<file path="src/rtl/div_arbiter_pkg.sv">
// Shared types and constants for the divider arbiter: FSM encoding, data width,
// divide-by-zero quotient and the round-robin pointer advance helper.
package div_arbiter_pkg;

   localparam int DATA_W = 32;
   localparam int ID_W   = 3;
   localparam logic [DATA_W-1:0] DIV_ZERO_QUOT = 32'hFFFF_FFFF;

   typedef enum logic [2:0] {
      ST_INIT  = 3'd0,
      ST_IDLE  = 3'd1,
      ST_RUN   = 3'd2,
      ST_DRAIN = 3'd3,
      ST_RESP  = 3'd4
   } state_e;

   function automatic logic [ID_W-1:0] rr_next(input logic [ID_W-1:0] id, input int nreq);
      if (int'(id) >= nreq - 1) begin
         return {ID_W{1'b0}};
      end else begin
         return id + ID_W'(1);
      end
   endfunction

endpackage

</file>
<file path="src/rtl/div_arbiter_if.sv">
// Request/response bundle between the requesters (master) and the arbiter (slave).
interface div_arbiter_if #(parameter int NREQ = 2);

   logic [NREQ-1:0]                          req_valid;
   logic [NREQ-1:0]                          req_ready;
   logic [div_arbiter_pkg::DATA_W*NREQ-1:0] req_x;
   logic [div_arbiter_pkg::DATA_W*NREQ-1:0] req_y;
   logic [NREQ-1:0]                          req_u;
   logic [NREQ-1:0]                          resp_valid;
   logic [NREQ-1:0]                          resp_ready;
   logic [div_arbiter_pkg::DATA_W-1:0]      resp_quot;
   logic [div_arbiter_pkg::DATA_W-1:0]      resp_rem;
   logic                                     resp_err;

   modport master (
      output req_valid, req_x, req_y, req_u, resp_ready,
      input  req_ready, resp_valid, resp_quot, resp_rem, resp_err
   );

   modport slave (
      input  req_valid, req_x, req_y, req_u, resp_ready,
      output req_ready, resp_valid, resp_quot, resp_rem, resp_err
   );

endinterface

</file>
<file path="src/rtl/div_arbiter_rr_grant.sv">
// Combinational round-robin picker: first set request at or above ptr, with wrap.
module div_arbiter_rr_grant
   import div_arbiter_pkg::*;
#(
   parameter int NREQ = 2
) (
   input  logic [NREQ-1:0] req,
   input  logic [ID_W-1:0] ptr,
   output logic [NREQ-1:0] gnt,
   output logic [ID_W-1:0] gnt_id,
   output logic            any
);

   logic [2*NREQ-1:0] rot_s;
   int                sum_s;

   assign rot_s = {req, req} >> ptr;

   always_comb begin
      gnt_id = '0;
      any    = 1'b0;
      sum_s  = 0;
      for (int k = 0; k < NREQ; k++) begin
         if (!any && rot_s[k]) begin
            any   = 1'b1;
            sum_s = int'(ptr) + k;
            if (sum_s >= NREQ) begin
               sum_s = sum_s - NREQ;
            end else begin
               sum_s = sum_s;
            end
            gnt_id = ID_W'(sum_s);
         end else begin
            any = any;
         end
      end
      gnt = any ? ({{(NREQ-1){1'b0}}, 1'b1} << gnt_id) : '0;
   end

endmodule

</file>
<file path="src/rtl/divider.sv">
// Shared 32-bit sequential divider: one load edge plus 32 restoring steps while run=1;
// the iteration counter only clears on an edge with run=0 (no reset input).
module divider (
   input  logic        clk,
   input  logic        run,
   input  logic        u,
   input  logic [31:0] x,
   input  logic [31:0] y,
   output logic        stall,
   output logic [31:0] quot,
   output logic [31:0] rem
);

   localparam logic [5:0] LAST_CNT = 6'd33;

   logic [5:0]  cnt_q, cnt_d;
   logic [31:0] q_q, q_d, r_q, r_d;
   logic        neg_q, neg_d;
   logic [32:0] trial_s, diff_s;
   logic        rem_nz_s;

   assign trial_s  = {r_q, q_q[31]};
   assign diff_s   = trial_s - {1'b0, y};
   assign rem_nz_s = |r_q;

   always_comb begin
      cnt_d = cnt_q;
      q_d   = q_q;
      r_d   = r_q;
      neg_d = neg_q;
      if (!run) begin
         cnt_d = 6'd0;
      end else if (cnt_q == 6'd0) begin
         // Negative signed dividends are divided by magnitude and fixed up on output.
         cnt_d = 6'd1;
         neg_d = u & x[31];
         q_d   = (u & x[31]) ? (32'd0 - x) : x;
         r_d   = 32'd0;
      end else if (cnt_q != LAST_CNT) begin
         cnt_d = cnt_q + 6'd1;
         if (!diff_s[32]) begin
            r_d = diff_s[31:0];
            q_d = {q_q[30:0], 1'b1};
         end else begin
            r_d = trial_s[31:0];
            q_d = {q_q[30:0], 1'b0};
         end
      end else begin
         cnt_d = cnt_q;
      end
   end

   always_ff @(posedge clk) begin
      cnt_q <= cnt_d;
      q_q   <= q_d;
      r_q   <= r_d;
      neg_q <= neg_d;
   end

   // Floored correction: -a = -(q*y + r) becomes quot = -q-1 = ~q, rem = y - r when r != 0.
   assign stall = run & (cnt_q != LAST_CNT);
   assign quot  = neg_q ? (rem_nz_s ? ~q_q : (32'd0 - q_q)) : q_q;
   assign rem   = (neg_q & rem_nz_s) ? (y - r_q) : r_q;

endmodule

</file>
<file path="src/rtl/div_arbiter.sv">
// Round-robin sharing of one sequential divider among NREQ requesters, with operand
// latching, run/stall sequencing, divide-by-zero bypass and per-requester responses.
module div_arbiter
   import div_arbiter_pkg::*;
#(
   parameter int NREQ = 2
) (
   input  logic          clk,
   input  logic          rst,
   div_arbiter_if.slave  bus
);

   state_e              state_q, state_d;
   logic [ID_W-1:0]     ptr_q, ptr_d, id_q, id_d;
   logic [DATA_W-1:0]   x_q, x_d, y_q, y_d, quot_q, quot_d, rem_q, rem_d;
   logic                u_q, u_d, err_q, err_d;
   logic [NREQ-1:0]     resp_valid_q, resp_valid_d;

   logic [NREQ-1:0]     gnt_s, id_sel_s;
   logic [ID_W-1:0]     gnt_id_s;
   logic                gnt_any_s, resp_take_s;
   logic [DATA_W-1:0]   sel_x_s, sel_y_s, div_quot_s, div_rem_s;
   logic                sel_u_s, run_s, stall_s;

   div_arbiter_rr_grant #(.NREQ(NREQ)) u_rr (
      .req    (bus.req_valid),
      .ptr    (ptr_q),
      .gnt    (gnt_s),
      .gnt_id (gnt_id_s),
      .any    (gnt_any_s)
   );

   // Divider only ever sees the latched operands, and runs only in ST_RUN.
   divider u_div (
      .clk   (clk),
      .run   (run_s),
      .u     (u_q),
      .x     (x_q),
      .y     (y_q),
      .stall (stall_s),
      .quot  (div_quot_s),
      .rem   (div_rem_s)
   );

   assign run_s       = (state_q == ST_RUN);
   assign id_sel_s    = {{(NREQ-1){1'b0}}, 1'b1} << id_q;
   assign resp_take_s = |(bus.resp_ready & resp_valid_q);

   always_comb begin
      sel_x_s = '0;
      sel_y_s = '0;
      sel_u_s = 1'b0;
      for (int k = 0; k < NREQ; k++) begin
         if (gnt_id_s == ID_W'(k)) begin
            sel_x_s = bus.req_x[k*DATA_W +: DATA_W];
            sel_y_s = bus.req_y[k*DATA_W +: DATA_W];
            sel_u_s = bus.req_u[k];
         end else begin
            sel_u_s = sel_u_s;
         end
      end
   end

   always_comb begin
      state_d      = state_q;
      ptr_d        = ptr_q;
      id_d         = id_q;
      x_d          = x_q;
      y_d          = y_q;
      u_d          = u_q;
      quot_d       = quot_q;
      rem_d        = rem_q;
      err_d        = err_q;
      resp_valid_d = resp_valid_q;
      case (state_q)
         ST_INIT: state_d = ST_IDLE;
         ST_IDLE: begin
            if (gnt_any_s) begin
               x_d   = sel_x_s;
               y_d   = sel_y_s;
               u_d   = sel_u_s;
               id_d  = gnt_id_s;
               ptr_d = rr_next(gnt_id_s, NREQ);
               if (sel_y_s == '0) begin
                  state_d = ST_RESP;
                  quot_d  = DIV_ZERO_QUOT;
                  rem_d   = sel_x_s;
                  err_d   = 1'b1;
               end else begin
                  state_d = ST_RUN;
               end
            end else begin
               state_d = ST_IDLE;
            end
         end
         ST_RUN: begin
            if (!stall_s) begin
               quot_d       = div_quot_s;
               rem_d        = div_rem_s;
               err_d        = 1'b0;
               resp_valid_d = id_sel_s;
               state_d      = ST_DRAIN;
            end else begin
               state_d = ST_RUN;
            end
         end
         // DRAIN's run=0 edge clears the divider counter while the response is offered.
         ST_DRAIN: begin
            if (resp_take_s) begin
               resp_valid_d = '0;
               state_d      = ST_IDLE;
            end else begin
               state_d = ST_RESP;
            end
         end
         ST_RESP: begin
            if (resp_take_s) begin
               resp_valid_d = '0;
               state_d      = ST_IDLE;
            end else begin
               resp_valid_d = id_sel_s;
            end
         end
         default: state_d = ST_INIT;
      endcase
   end

   always_ff @(posedge clk or negedge rst) begin
      if (!rst) begin
         state_q      <= ST_INIT;
         ptr_q        <= '0;
         id_q         <= '0;
         x_q          <= '0;
         y_q          <= '0;
         u_q          <= 1'b0;
         quot_q       <= '0;
         rem_q        <= '0;
         err_q        <= 1'b0;
         resp_valid_q <= '0;
      end else begin
         state_q      <= state_d;
         ptr_q        <= ptr_d;
         id_q         <= id_d;
         x_q          <= x_d;
         y_q          <= y_d;
         u_q          <= u_d;
         quot_q       <= quot_d;
         rem_q        <= rem_d;
         err_q        <= err_d;
         resp_valid_q <= resp_valid_d;
      end
   end

   assign bus.req_ready  = (state_q == ST_IDLE) ? gnt_s : '0;
   assign bus.resp_valid = resp_valid_q;
   assign bus.resp_quot  = quot_q;
   assign bus.resp_rem   = rem_q;
   assign bus.resp_err   = err_q;

endmodule

</file>
<file path="src/flat_wrapper.sv">
// flat-port wrapper written by rule: the top's interface ports become plain ports
module div_arbiter_flat import div_arbiter_pkg::*;
#(
   parameter int NREQ = 2
)
  (clk, rst, bus_req_valid, bus_req_x, bus_req_y, bus_req_u, bus_resp_ready, bus_req_ready, bus_resp_valid, bus_resp_quot, bus_resp_rem, bus_resp_err);
  div_arbiter_if #(.NREQ(NREQ)) bus_i ();
  input  logic clk;
  input  logic rst;
  input wire logic [$bits(bus_i.req_valid)-1:0] bus_req_valid;
  input wire logic [$bits(bus_i.req_x)-1:0] bus_req_x;
  input wire logic [$bits(bus_i.req_y)-1:0] bus_req_y;
  input wire logic [$bits(bus_i.req_u)-1:0] bus_req_u;
  input wire logic [$bits(bus_i.resp_ready)-1:0] bus_resp_ready;
  output wire logic [$bits(bus_i.req_ready)-1:0] bus_req_ready;
  output wire logic [$bits(bus_i.resp_valid)-1:0] bus_resp_valid;
  output wire logic [$bits(bus_i.resp_quot)-1:0] bus_resp_quot;
  output wire logic [$bits(bus_i.resp_rem)-1:0] bus_resp_rem;
  output wire logic [$bits(bus_i.resp_err)-1:0] bus_resp_err;
  assign bus_i.req_valid = bus_req_valid;
  assign bus_i.req_x = bus_req_x;
  assign bus_i.req_y = bus_req_y;
  assign bus_i.req_u = bus_req_u;
  assign bus_i.resp_ready = bus_resp_ready;
  assign bus_req_ready = bus_i.req_ready;
  assign bus_resp_valid = bus_i.resp_valid;
  assign bus_resp_quot = bus_i.resp_quot;
  assign bus_resp_rem = bus_i.resp_rem;
  assign bus_resp_err = bus_i.resp_err;
  div_arbiter #(.NREQ(NREQ)) u_core (.clk(clk), .rst(rst), .bus(bus_i));
endmodule
</file>
<file path="config.mk">
export PLATFORM = asap7
export DESIGN_NAME = div_arbiter_flat
export DESIGN_NICKNAME = d
export VERILOG_FILES = /design/src/rtl/div_arbiter_pkg.sv /design/src/rtl/div_arbiter_if.sv /design/src/rtl/div_arbiter_rr_grant.sv /design/src/rtl/divider.sv /design/src/rtl/div_arbiter.sv /design/src/flat_wrapper.sv
export SDC_FILE = /design/constraint.sdc
export NUM_CORES = 1
export LEC_CHECK = 0
export ABC_CLOCK_PERIOD_IN_PS = 1205
export BUFFER_PORTS_ARGS = -buffer_cell BUFx4_ASAP7_75t_R
export CORE_UTILIZATION = 65
export CORNER = WC
export CTS_CLUSTER_DIAMETER = 5
export CTS_CLUSTER_SIZE = 40
export DETAILED_ROUTE_END_ITERATION = 16
export PLACE_DENSITY_LB_ADDON = 0.1
export SLEW_MARGIN = 40
export SYNTH_ARGS = -nofsm -noshare
export SYNTH_HDL_FRONTEND = slang
export SYNTH_SLANG_ARGS = --single-unit
</file>
<file path="constraint.sdc">
# times in ps, capacitances in fF
create_clock -name clk -period 1205 [get_ports clk]
set_input_delay 60.25 -clock clk [delete_from_list [all_inputs] [get_ports clk]]
set_output_delay 60.25 -clock clk [all_outputs]
set_load 0.5 [all_outputs]
</file>
==> metrics.md, run 1 <==
| Metric | Value |
|---|---|
| M2 wire length | around 2100 um |
| Peak Freq | roughly 1200 MHz |
| Sink count of the clock tree | approximately 210 |
| CTS Root Cell | BUFx4 |
| Actual transition at the worst max-transition pin | 207 ps |
| Pwr Total | 1.42 mW |
| Worst clock skew | ~15 ps |
| Number of H-tree levels | 1 |
| Final #Nets | approximately 2600 |
| Via/cell ratio | ~8.2 |
| RSZ-0062 raised after global routing | no |
| Max-capacitance violation count | 0 |
| Post-route fraction of the period consumed by the critical path | a little under three quarters |
| Type of the most critical hold path | in2async |
| Slew HR | between 30% and 40% |
| Final Max Slew Viols | 0 |
| Die outline area | between 400 and 500 um^2 |
| Mean post-synth cell area | 0.127 um^2 |
| Number of buffers created by CTS | 31 |
| Initial Util | between 60% and 70% |
| Die width | 21.9 um |
| Number of endpoints failing setup at the final stage | 0 |
| Total congestion overflow | 0 |
| Number of DRC violations after detailed-routing iteration 0 | 473 |
| Cell type group with the largest total delay on the critical path | simple AND/OR/NAND/NOR gates |
| DRT Pass-1 Iters | 4 |
| Maximum fanout count along the critical path | 27 |
| Global-route wire length before repair | roughly 10000 um |
| M3 Routed Length | 3420 um |
| Largest net degree at the start of global routing | 70 |
| Floorplan row count | 73 |
| HPWL reported at the end of detailed placement | 5290 um |
| Biggest cell delay along the critical path | 119 ps |
| Cell area after synthesis | 258 um^2 |
| Highest-delay cell along the critical path | OR4x1 |
| Leakage power figure | roughly 3700 nW |
| Count of yosys warnings during synthesis | 1 |
| WP data required | about 1300 ps |
| I/O pin total | 205 |
| Share of synthesized flip-flops with an asynchronous set or reset | 65.9% |
| Sequential cell area fraction in the yosys report | around 28% |
| Clock transition time at the flip-flop clock pins of the worst setup and hold paths | roughly 27 ps |
| Final core occ | between 70% and 80% |
| Fraction of final layout cells sized beyond drive strength 1 | 44.6% |
| Type of element capturing the critical path | flip-flop |
| Total DRC errors in the routed layout | 0 |
| Syn Inst Count | roughly 2000 |
| Startpoint type of the worst setup path | flip-flop |
| Final critical-path setup slack | 338 ps |
| IR Drop Worst-Case VDD | approximately 0.0017 V |
| Number of endpoints with negative hold slack in the final report | 0 |
| Total Routed Length | around 7000 um |
| CP Class | reg2reg |
| Remaining antenna violation count after routing | 0 |
| Global-route usage over all layers | between 15 and 20% |
| Die extent in y | between 20 and 25 um |
| Placed instance count | 2410 |
| Critical Path AT | between 900 and 1000 ps |
| Clock latency reported for the late side of the worst-skew pair | around 160 ps |
| Number of global-route vias before repair | 18500 |
| Placer Congestion | around 0.63 |
| Placement Setup Slack | roughly 360 ps |
| Count of buffering cells on the critical path with inverters included | 3 |
| Power per cell area | around 4700 nW/um^2 |
| Result of the run | finished, final reports clean |
| Number of distinct library cells after synthesis | 47 |
| Floorplan Core Area | 392 um^2 |
| Wire length per cell after detailed routing | about 2.7 um |
| Antenna diode count | 0 |
| Area delta synth->final | 17.3% |
| Number of buffers added on ports | about 200 |
| #FFs+latches synth | around 210 |
| # Post-CTS Setup Buffers | 0 |
| Summed area of non-filler cells in the final layout | 302 um^2 |
| Clock tree from TritonCTS | done |
| Cell breakdown of the critical path | NAND2x1, AND2x2, OR3x1, AO21x1, OR4x1, OR4x1, AND2x4, BUFx2, BUFx6f, BUFx6f, AOI22x1 |
| Vias after detailed routing | between 20000 and 25000 |
| Total cell area at the placement stage | between 200 and 300 um^2 |
| Worst Hold Slack | roughly 4.7 ps |
| Setup TNS Final | 0 ps |
| Top FF cell, synth | DFFASRHQNx1 |
| Post-Layout Cell Count | ~2600 |
| Fin crit period | slightly below 900 ps |
| Wire length on M4 | around 1100 um |
| Clock Tree Buf Depth | 3 |
layout by cell type, fill, tap and decap left out, types with 36 or more instances in the layout:
cell	synthesis	layout
BUFx4	0	206
AOI22x1	36	36
TIEHIx1	1	137
OR3x1	74	74
XNOR2x2	173	173
OA21x2	127	127
AOI21x1	48	48
AND2x2	155	155
BUFx2	129	124
NAND2x1	152	152
INVx1	157	157
AO21x1	206	205
DFFASRHQNx1	137	137
OR2x2	47	47
OA211x2	75	75
AND3x1	127	127
DFFHQNx1	71	70
AND4x1	47	47
cell type report:
cell class	count	area [um^2]
multi-input combinational	1511	166
fill	1931	89.7
sequential	208	72.7
timing repair buffer	367	35.7
inverter	158	6.93
clock buffer	40	6.87
tie	137	5.99
tap	146	4.26
clock inverter	18	3.73
sequential cells by signal (all words and copies together) (netlist names), 2 cells and up:
signal,cells
u_core.bus.resp_quot,32
u_core.bus.resp_rem,32
u_core.u_div.q_q,32
u_core.u_div.r_q,32
u_core.x_q,32
u_core.y_q,32
u_core.u_div.cnt_q,6
u_core.state_q,3
u_core.bus.resp_valid,2
layer usage:
metal | track usage, % | vias to the layer above | share of wire [%]
M1 | - | 7702 | -
M2 | 37.1 | 11462 | 31
M3 | 34.5 | 1910 | 50
M4 | 5.52 | 207 | 16
M5 | 3.42 | 4 | 3.1
M6 | 0 | 0 | 0.088
M7 | 0 | - | 0
cell usage after synthesis, types with 14 or more instances:
cell	number	area, um^2
DFFHQNx1	71	20.7
OR2x2	47	4.11
AND3x1	127	11.1
AOI22x1	36	5.25
AO221x1	24	3.50
BUFx3	18	1.57
MAJx2	30	3.94
INVx1	157	6.87
XNOR2x2	173	27.7
OR3x1	74	6.47
OA21x2	127	13.0
NAND2x1	152	13.3
OA31x2	14	3.06
BUFx2	129	9.40
NOR2x1	20	1.75
OAI21x1	31	3.62
XOR2x2	17	2.73
AND2x2	155	13.6
OA211x2	75	8.75
AO22x1	24	3.15
AOI21x1	48	5.60
AO21x1	206	18.0
DFFASRHQNx1	137	51.9
AND4x1	47	4.80
kinds of logic (layout without fill, tap and decap cells):
kind of cell,count (synthesis),after routing,share of synthesized area (%)
AOI/OAI and AO/OA,624,624,27.3
buffers and inverters,313,583,7.37
adders and majority gates,32,32,1.69
other,1,137,0.0170
xor gates and xnor gates,194,194,12.1
and+or+nand+nor,661,661,23.3
DFF,208,208,28.2
path summary, 6_finish.rpt:
path | from | end | slack (ps) | cells after the start
setup reg to reg | u_core.ptr_q[0]$_DFFE_PN0P_ | u_core.bus.resp_quot[17]$_DFFE_PN0P_ | 338 | 11
hold reg to reg | u_core.bus.resp_quot[20]$_DFFE_PN0P_ | u_core.bus.resp_quot[20]$_DFFE_PN0P_ | 83 | 1
min in group clk | bus_req_y[6] | u_core.y_q[6]$_DFFE_PN0P_ | 7 | 4
setup / recovery | u_core.ptr_q[0]$_DFFE_PN0P_ | u_core.bus.resp_quot[17]$_DFFE_PN0P_ | 338 | 11
max in group asynchronous | rst | u_core.bus.resp_quot[6]$_DFFE_PN0P_ | 1113 | 5
hold / removal | rst | u_core.x_q[18]$_DFFE_PN0P_ | 5 | 5
worst min-delay path: cells and delay by family:
kind / cells / cell delay, ps
buf+inv: 5 / 156
timing repair:
item | in CTS | in global routing
hold buffers | 81 | 30
endpoints found under the setup margin | 0 | 0
hold endpoints to repair | 127 | 23
power by group:
group	total, mW	switching [mW]	internal [mW]
Sequential	0.348	0.108	0.239
Clock	0.173	0.0777	0.0951
Combinational	0.897	0.408	0.486
Total	1.42	0.594	0.821
No activity file was read; power rests on OpenSTA's default activity.
==> run 2, diff against run 1 <==
- ABC_CLOCK_PERIOD_IN_PS: 1205 -> 830
- CORE_UTILIZATION: 65 -> 61
- clock period: 1205 -> 830 ps (I/O delays scaled with it)
==> metrics.md, run 2 (synthesis gave the netlist of run 1 again) <==
| Metric | Value |
|---|---|
| Result of the run | finished, final reports clean |
| Vias after detailed routing | 21459 (+0.82%) |
| Sink count of the clock tree | 208 (unchanged) |
| Internal portion of total power | 1.24 mW (+51%) |
| Net switching share of the total power | 41.2% (-0.63 points) |
| Peak Freq | 1250 MHz (+8.4%) |
| Power share of the combinational group | 64.1% (+0.9 points) |
| Wire length per cell after detailed routing | 2.67 um (+0.57%) |
| Clock Tree Buf Depth | 3 (unchanged) |
| Total DRC errors in the routed layout | 0 (unchanged) |
| Type of element capturing the critical path | flip-flop |
| Total Routed Length | 7080 um (+3.3%) |
| Power per cell area | 6870 nW/um^2 (+46%) |
| Maximum fanout count along the critical path | 34 (+26%) |
| Final #Nets | 2615 (+2.5%) |
| Cell breakdown of the critical path | AO21x2, BUFx2, OR5x1, AO22x1, OR4x1, NAND2x1, BUFx3, AND5x1, OR3x1 |
| Type of the most critical hold path | in2reg |
| Biggest cell delay along the critical path | 112 ps (-8 ps) |
| Leakage power figure | 3780 nW (+2.6%) |
| Fin crit period | 801 ps (-66.8 ps) |
| Min-delay src | bus_req_y[28] |
| Post-route fraction of the period consumed by the critical path | 96.5% (+24 points) |
| Max-capacitance violation count | 0 (unchanged) |
| Total congestion overflow | 0 (unchanged) |
| Sequential group share of total power | 22.3% (-2.3 points) |
| Clock latency reported for the late side of the worst-skew pair | 148 ps (-15 ps) |
| Fraction of final layout cells sized beyond drive strength 1 | 46.0% (+1.4 points) |
| Actual transition at the worst max-transition pin | 182 ps (-24.7 ps) |
| CP Class | reg2reg |
| IR Drop Worst-Case VDD | 0.00289 V (+73%) |
| WP data required | 944 ps (-386 ps) |
| Die width | 22.5 um (+2.9%) |
| Clock tree from TritonCTS | done |
| Number of endpoints with negative hold slack in the final report | 0 (unchanged) |
| Initial Util | 62.0% (-3.8 points) |
| Antenna diode count | 0 (unchanged) |
| Number of endpoints failing setup at the final stage | 0 (unchanged) |
| Floorplan row count | 75 (+2.7%) |
| Start of the worst register-to-register path | u_core.ptr_q[0]$_DFFE_PN0P_ |
| Leading cell type in the layout, fill and taps excluded | BUFx4 |
| Number of buffers created by CTS | 35 (+13%) |
| Worst clock skew | 13.2 ps (-1.80 ps) |
| CTS Root Cell | BUFx4 |
| Clock power frac | 13.6% (+1.4 points) |
| Floorplan Core Area | 416 um^2 (+6.1%) |
| Placement Setup Slack | 51.6 ps (-305 ps) |
| Commonest non-fill, non-tap cells in the layout | BUFx4, AO21x1, BUFx2, XNOR2x2, INVx1 |
| Startpoint type of the worst setup path | flip-flop |
| DRT Pass-1 Iters | 4 (unchanged) |
| RSZ-0062 raised after global routing | no |
| Area delta synth->final | 19.4% |
| Highest-delay cell along the critical path | DFFASRHQNx1 |
| Count of hold-fix buffers inserted at cts | 114 (+41%) |
| # Post-CTS Setup Buffers | 0 (unchanged) |
| Final core occ | 74.0% (-3.1 points) |
| Number of global-route vias before repair | 19107 (+3.3%) |
| Die outline area | 508 um^2 (+5.9%) |
| HPWL reported at the end of detailed placement | 5450 um (+3.0%) |
| Global-route usage over all layers | 16.4% (-0.095 points) |
| Clock transition time at the flip-flop clock pins of the worst setup and hold paths | 25 ps (-2 ps) |
| Setup TNS Final | 0 ps (unchanged) |
| Via/cell ratio | 8.09 (-1.8%) |
| Final critical-path setup slack | 29.5 ps (-308 ps) |
| Number of buffers added on ports | 204 (unchanged) |
| Final Max Slew Viols | 0 (unchanged) |
| Slew HR | 43.0% (+7.7 points) |
| Critical Path AT | 915 ps (-78 ps) |
| Placer Congestion | 0.638 (+1.9%) |
| I/O pin total | 205 (unchanged) |
| Remaining antenna violation count after routing | 0 (unchanged) |
| Global-route wire length before repair | 10600 um (+4.3%) |
| Die extent in y | 22.5 um (+2.9%) |
| Number of H-tree levels | 2 (+1) |
| Largest net degree at the start of global routing | 89 (+27%) |
| Crit path launch | u_core.ptr_q[0]$_DFFE_PN0P_ |
| Number of DRC violations after detailed-routing iteration 0 | 480 (+1.5%) |
| Net Switching | 0.871 mW (+47%) |
## run 2: changes by cell type in the layout (fill, tap and decap cells not counted), sizes merged
cell,previous run,this run
CKINVDC,8,6
INV,168,170
BUF,407,472
## run 2: path summary, 6_finish.rpt
check | slack [ps] | to | cells past startpoint
min in group asynchronous | 24 | u_core.bus.resp_valid[1]$_DFFE_PN0P_ | 6
setup / recovery | 29 | u_core.bus.resp_rem[27]$_DFFE_PN0P_ | 9
hold / removal | 7 | u_core.y_q[28]$_DFFE_PN0P_ | 4
setup reg to reg | 29 | u_core.bus.resp_rem[27]$_DFFE_PN0P_ | 9
max in group asynchronous | 663 | u_core.bus.resp_quot[7]$_DFFE_PN0P_ | 8
hold reg to reg | 83 | u_core.bus.resp_quot[11]$_DFFE_PN0P_ | 1
## run 2: area by class of cell
| class | instances | area, um^2 |
|---|---|---|
| Multi-Input combinational cell | 1511 | 166 |
| Fill cell | 2122 | 108 |
| Sequential cell | 208 | 72.7 |
| Timing Repair Buffer | 426 | 39.9 |
| Clock buffer | 46 | 8.54 |
| Inverter | 158 | 6.93 |
| Tie cell | 137 | 5.99 |
| Tap cell | 150 | 4.37 |
| Clock inverter | 18 | 3.15 |
## run 2: power by group through the flow
stage	registers, mW	clock network [mW]	logic, mW
2_1_floorplan	0.418	0	1.18
3_3_place_gp	0.472	0	1.28
3_5_place_dp	0.473	0	1.31
4_1_cts	0.467	0.286	1.33
5_1_grt	0.476	0.296	1.40
6_report	0.472	0.286	1.35
## run 2: layer usage
layer,track usage (%),part of all wire [%],vias up,wire [um]
M3,33.5,49,1718,3470
M4,5.35,14,217,1020
M1,-,-,7829,-
M2,37.6,33,11689,2320
M6,0,0.16,0,11
M5,3.84,3.5,6,251
M7,0,0,-,0
## run 2: stage by stage
step | power [mW] | std cells | hold slack (ps) | instance area (um^2)
6_report | 2.11 | 2654 | 6.85 | 307
5_1_grt | 2.17 | 2654 | 0.151 | 307
4_1_cts | 2.08 | 2634 | 0.927 | 305
3_5_place_dp | 1.78 | 2456 | 79.7 | 285
3_3_place_gp | 1.75 | 2444 | 82.4 | 283
2_1_floorplan | 1.60 | 2169 | 13.3 | 263
## run 2: critical path, delay by kind of cell (launching register included)
kind / cells / cell delay (ps)
simple gates: 5 / 344
buf+inv: 2 / 151
compound gates: 2 / 150
flops: 1 / 112
==> run 3, diff against run 2 <==
- GPL_TIMING_DRIVEN: default -> 0
==> metrics.md, run 3 (synthesis gave the netlist of run 1 again) <==
| Metric | Value |
|---|---|
| Global-route usage over all layers | 17.5% (+1.0 points) |
| Clock Tree Buf Depth | 3 (unchanged) |
| Worst clock skew | 14.6 ps (+1.39 ps) |
| Floorplan Core Area | 416 um^2 (unchanged) |
| Worst Hold Slack | 6.19 ps (-0.666 ps) |
| Number of endpoints failing setup at the final stage | 0 (unchanged) |
| Global-route track usage on M2 | 39.0% (+1.4 points) |
| Remaining antenna violation count after routing | 0 (unchanged) |
| Total DRC errors in the routed layout | 0 (unchanged) |
| Antenna diode count | 0 (unchanged) |
| Leakage power figure | 3830 nW (+1.3%) |
| Count of filler cells inserted in the layout | 2038 (-4.0%) |
| Post-Layout Cell Count | 2752 (+3.7%) |
| Clock transition time at the flip-flop clock pins of the worst setup and hold paths | 26 ps (about the same) |
| Combined flip-flop and latch cell area | 72.6 um^2 (about the same) |
| Via/cell ratio | 8.13 (+0.56%) |
| Slew HR | 48.9% (+5.9 points) |
| Floorplan row count | 75 (unchanged) |
| DRT Pass-1 Iters | 6 (+2) |
| Critical Path AT | 931 ps (+17 ps) |
| Routing layer with the top usage in global route | M2 |
| Type of element capturing the critical path | flip-flop |
| # Post-CTS Setup Buffers | 0 (unchanged) |
| Die extent in y | 22.5 um (unchanged) |
| Pwr Total | 2.14 mW (+1.2%) |
| Number of H-tree levels | 2 (unchanged) |
| Commonest non-fill, non-tap cells in the layout | BUFx2, BUFx4, AO21x1, XNOR2x2, INVx1 |
| Placed instance count | 2525 (+2.8%) |
| Global-route track usage on M3 | 35.3% (+1.9 points) |
| Final #Nets | 2710 (+3.6%) |
| Die width | 22.5 um (unchanged) |
| CP Class | reg2reg |
| Fin crit period | 804 ps (+3.46 ps) |
| Peak Freq | 1240 MHz (-0.43%) |
| RSZ-0062 raised after global routing | no |
| Sink count of the clock tree | 208 (unchanged) |
| HPWL reported at the end of detailed placement | 5940 um (+8.9%) |
| Vias after detailed routing | 22377 (+4.3%) |
| M4 Track Usage GR | 6.09% (+0.75 points) |
| Largest net degree at the start of global routing | 50 (-44%) |
| Leading cell type in the layout, fill and taps excluded | BUFx2 |
| Number of buffers added on ports | 204 (unchanged) |
| Setup TNS Final | 0 ps (unchanged) |
| Cell breakdown of the critical path | INVx1, AND2x2, FAx1, AO21x1, AO211x2, AND3x1, OA21x2, OR3x1, AOI21x1, NOR2x1, BUFx4f, OAI21x1, AO32x1, BUFx2 |
| Fraction of final layout cells sized beyond drive strength 1 | 48.0% (+2.0 points) |
| Highest-delay cell along the critical path | DFFASRHQNx1 |
| WP data required | 957 ps (+13 ps) |
| Area delta synth->final | 21.9% |
| Maximum fanout count along the critical path | 10 (-71%) |
| Biggest cell delay along the critical path | 116 ps (+5 ps) |
| Power per cell area | 6800 nW/um^2 (-0.92%) |
| Clock latency reported for the late side of the worst-skew pair | 155 ps (+6 ps) |
| Initial Util | 62.0% (unchanged) |
| CTS Root Cell | BUFx4 |
| Number of buffers created by CTS | 39 (+11%) |
| I/O pin total | 205 (unchanged) |
| Total area of multi-input combinational cells | 166 um^2 (about the same) |
| Type of the most critical hold path | in2reg |
| Total Routed Length | 7540 um (+6.6%) |
| Number of global-route vias before repair | 19789 (+3.6%) |
| Global-route wire length before repair | 11100 um (+4.8%) |
| Max-capacitance violation count | 0 (unchanged) |
| Actual transition at the worst max-transition pin | 163 ps (-18.9 ps) |
| Total congestion overflow | 0 (unchanged) |
| Final Max Slew Viols | 0 (unchanged) |
| IR Drop Worst-Case VDD | 0.00254 V (-12%) |
| Number of DRC violations after detailed-routing iteration 0 | 678 (+41%) |
| Result of the run | finished, final reports clean |
| Number of endpoints with negative hold slack in the final report | 0 (unchanged) |
| Placer Congestion | 0.641 (+0.45%) |
| Count of hold-fix buffers inserted at cts | 142 (+25%) |
| Die outline area | 508 um^2 (unchanged) |
| Post-route fraction of the period consumed by the critical path | 96.9% (+0.42 points) |
| Clock tree from TritonCTS | done |
| Wire length per cell after detailed routing | 2.74 um (+2.8%) |
| Startpoint type of the worst setup path | flip-flop |
==> run 3: area by class of cell <==
class	count	share of cell area (%)
multi-input combinational	1511	52.8
inverter	158	2.21
clock buffer	46	2.40
tap	150	1.39
tie	137	1.91
buffer	155	3.84
clock inverter	25	1.69
timing repair buffer	362	10.6
sequential	208	23.1
==> run 3: critical path: cells and delay by family, from the launching register on <==
kind,cells,cell delay (ps)
DFF,1,116
and+or+nand+nor,4,211
adders and majority gates,1,34
buffers and inverters,3,140
AOI/OAI and AO/OA,6,263
==> run 3: worst paths after layout <==
path / slack [ps] / end / startpoint / cells after the start
worst max-delay path: 26 / u_core.u_div.r_q[30]$_SDFFCE_PP0P_ / u_core.y_q[0]$_DFFE_PN0P_ / 14
worst min-delay path: 6 / u_core.y_q[14]$_DFFE_PN0P_ / bus_req_y[46] / 4
worst max register to register: 26 / u_core.u_div.r_q[30]$_SDFFCE_PP0P_ / u_core.y_q[0]$_DFFE_PN0P_ / 14
worst min register to register: 83 / u_core.bus.resp_quot[27]$_DFFE_PN0P_ / u_core.bus.resp_quot[27]$_DFFE_PN0P_ / 1
max in group asynchronous: 590 / u_core.bus.resp_quot[27]$_DFFE_PN0P_ / rst / 9
min in group asynchronous: 29 / u_core.bus.resp_rem[6]$_DFFE_PN0P_ / rst / 7
==> run 3: power by group <==
part	internal, mW	switching, mW	total (mW)
Combinational	0.723	0.696	1.42
Clock	0.154	0.129	0.283
Sequential	0.348	0.0831	0.431
Total	1.22	0.908	2.14
==> run 3: stage by stage <==
stage	util, %	setup WS, ps	area [um^2]
after floorplan	-	156	263
after global placement	69.5	61.1	289
after detailed placement	69.7	53.6	290
after CTS	75.3	42.3	313
after global routing	75.6	12.9	314
final	75.6	26.0	314
==> run 3: layer usage <==
metal  vias up  share of wire (%)  wire length, um
M1        8023                  -                -
M3        2056                 48             3620
M4         277                 16             1230
M5           8                4.4              328
M6           0              0.080                6
M2       12013                 31             2360
M7           -                  0                0
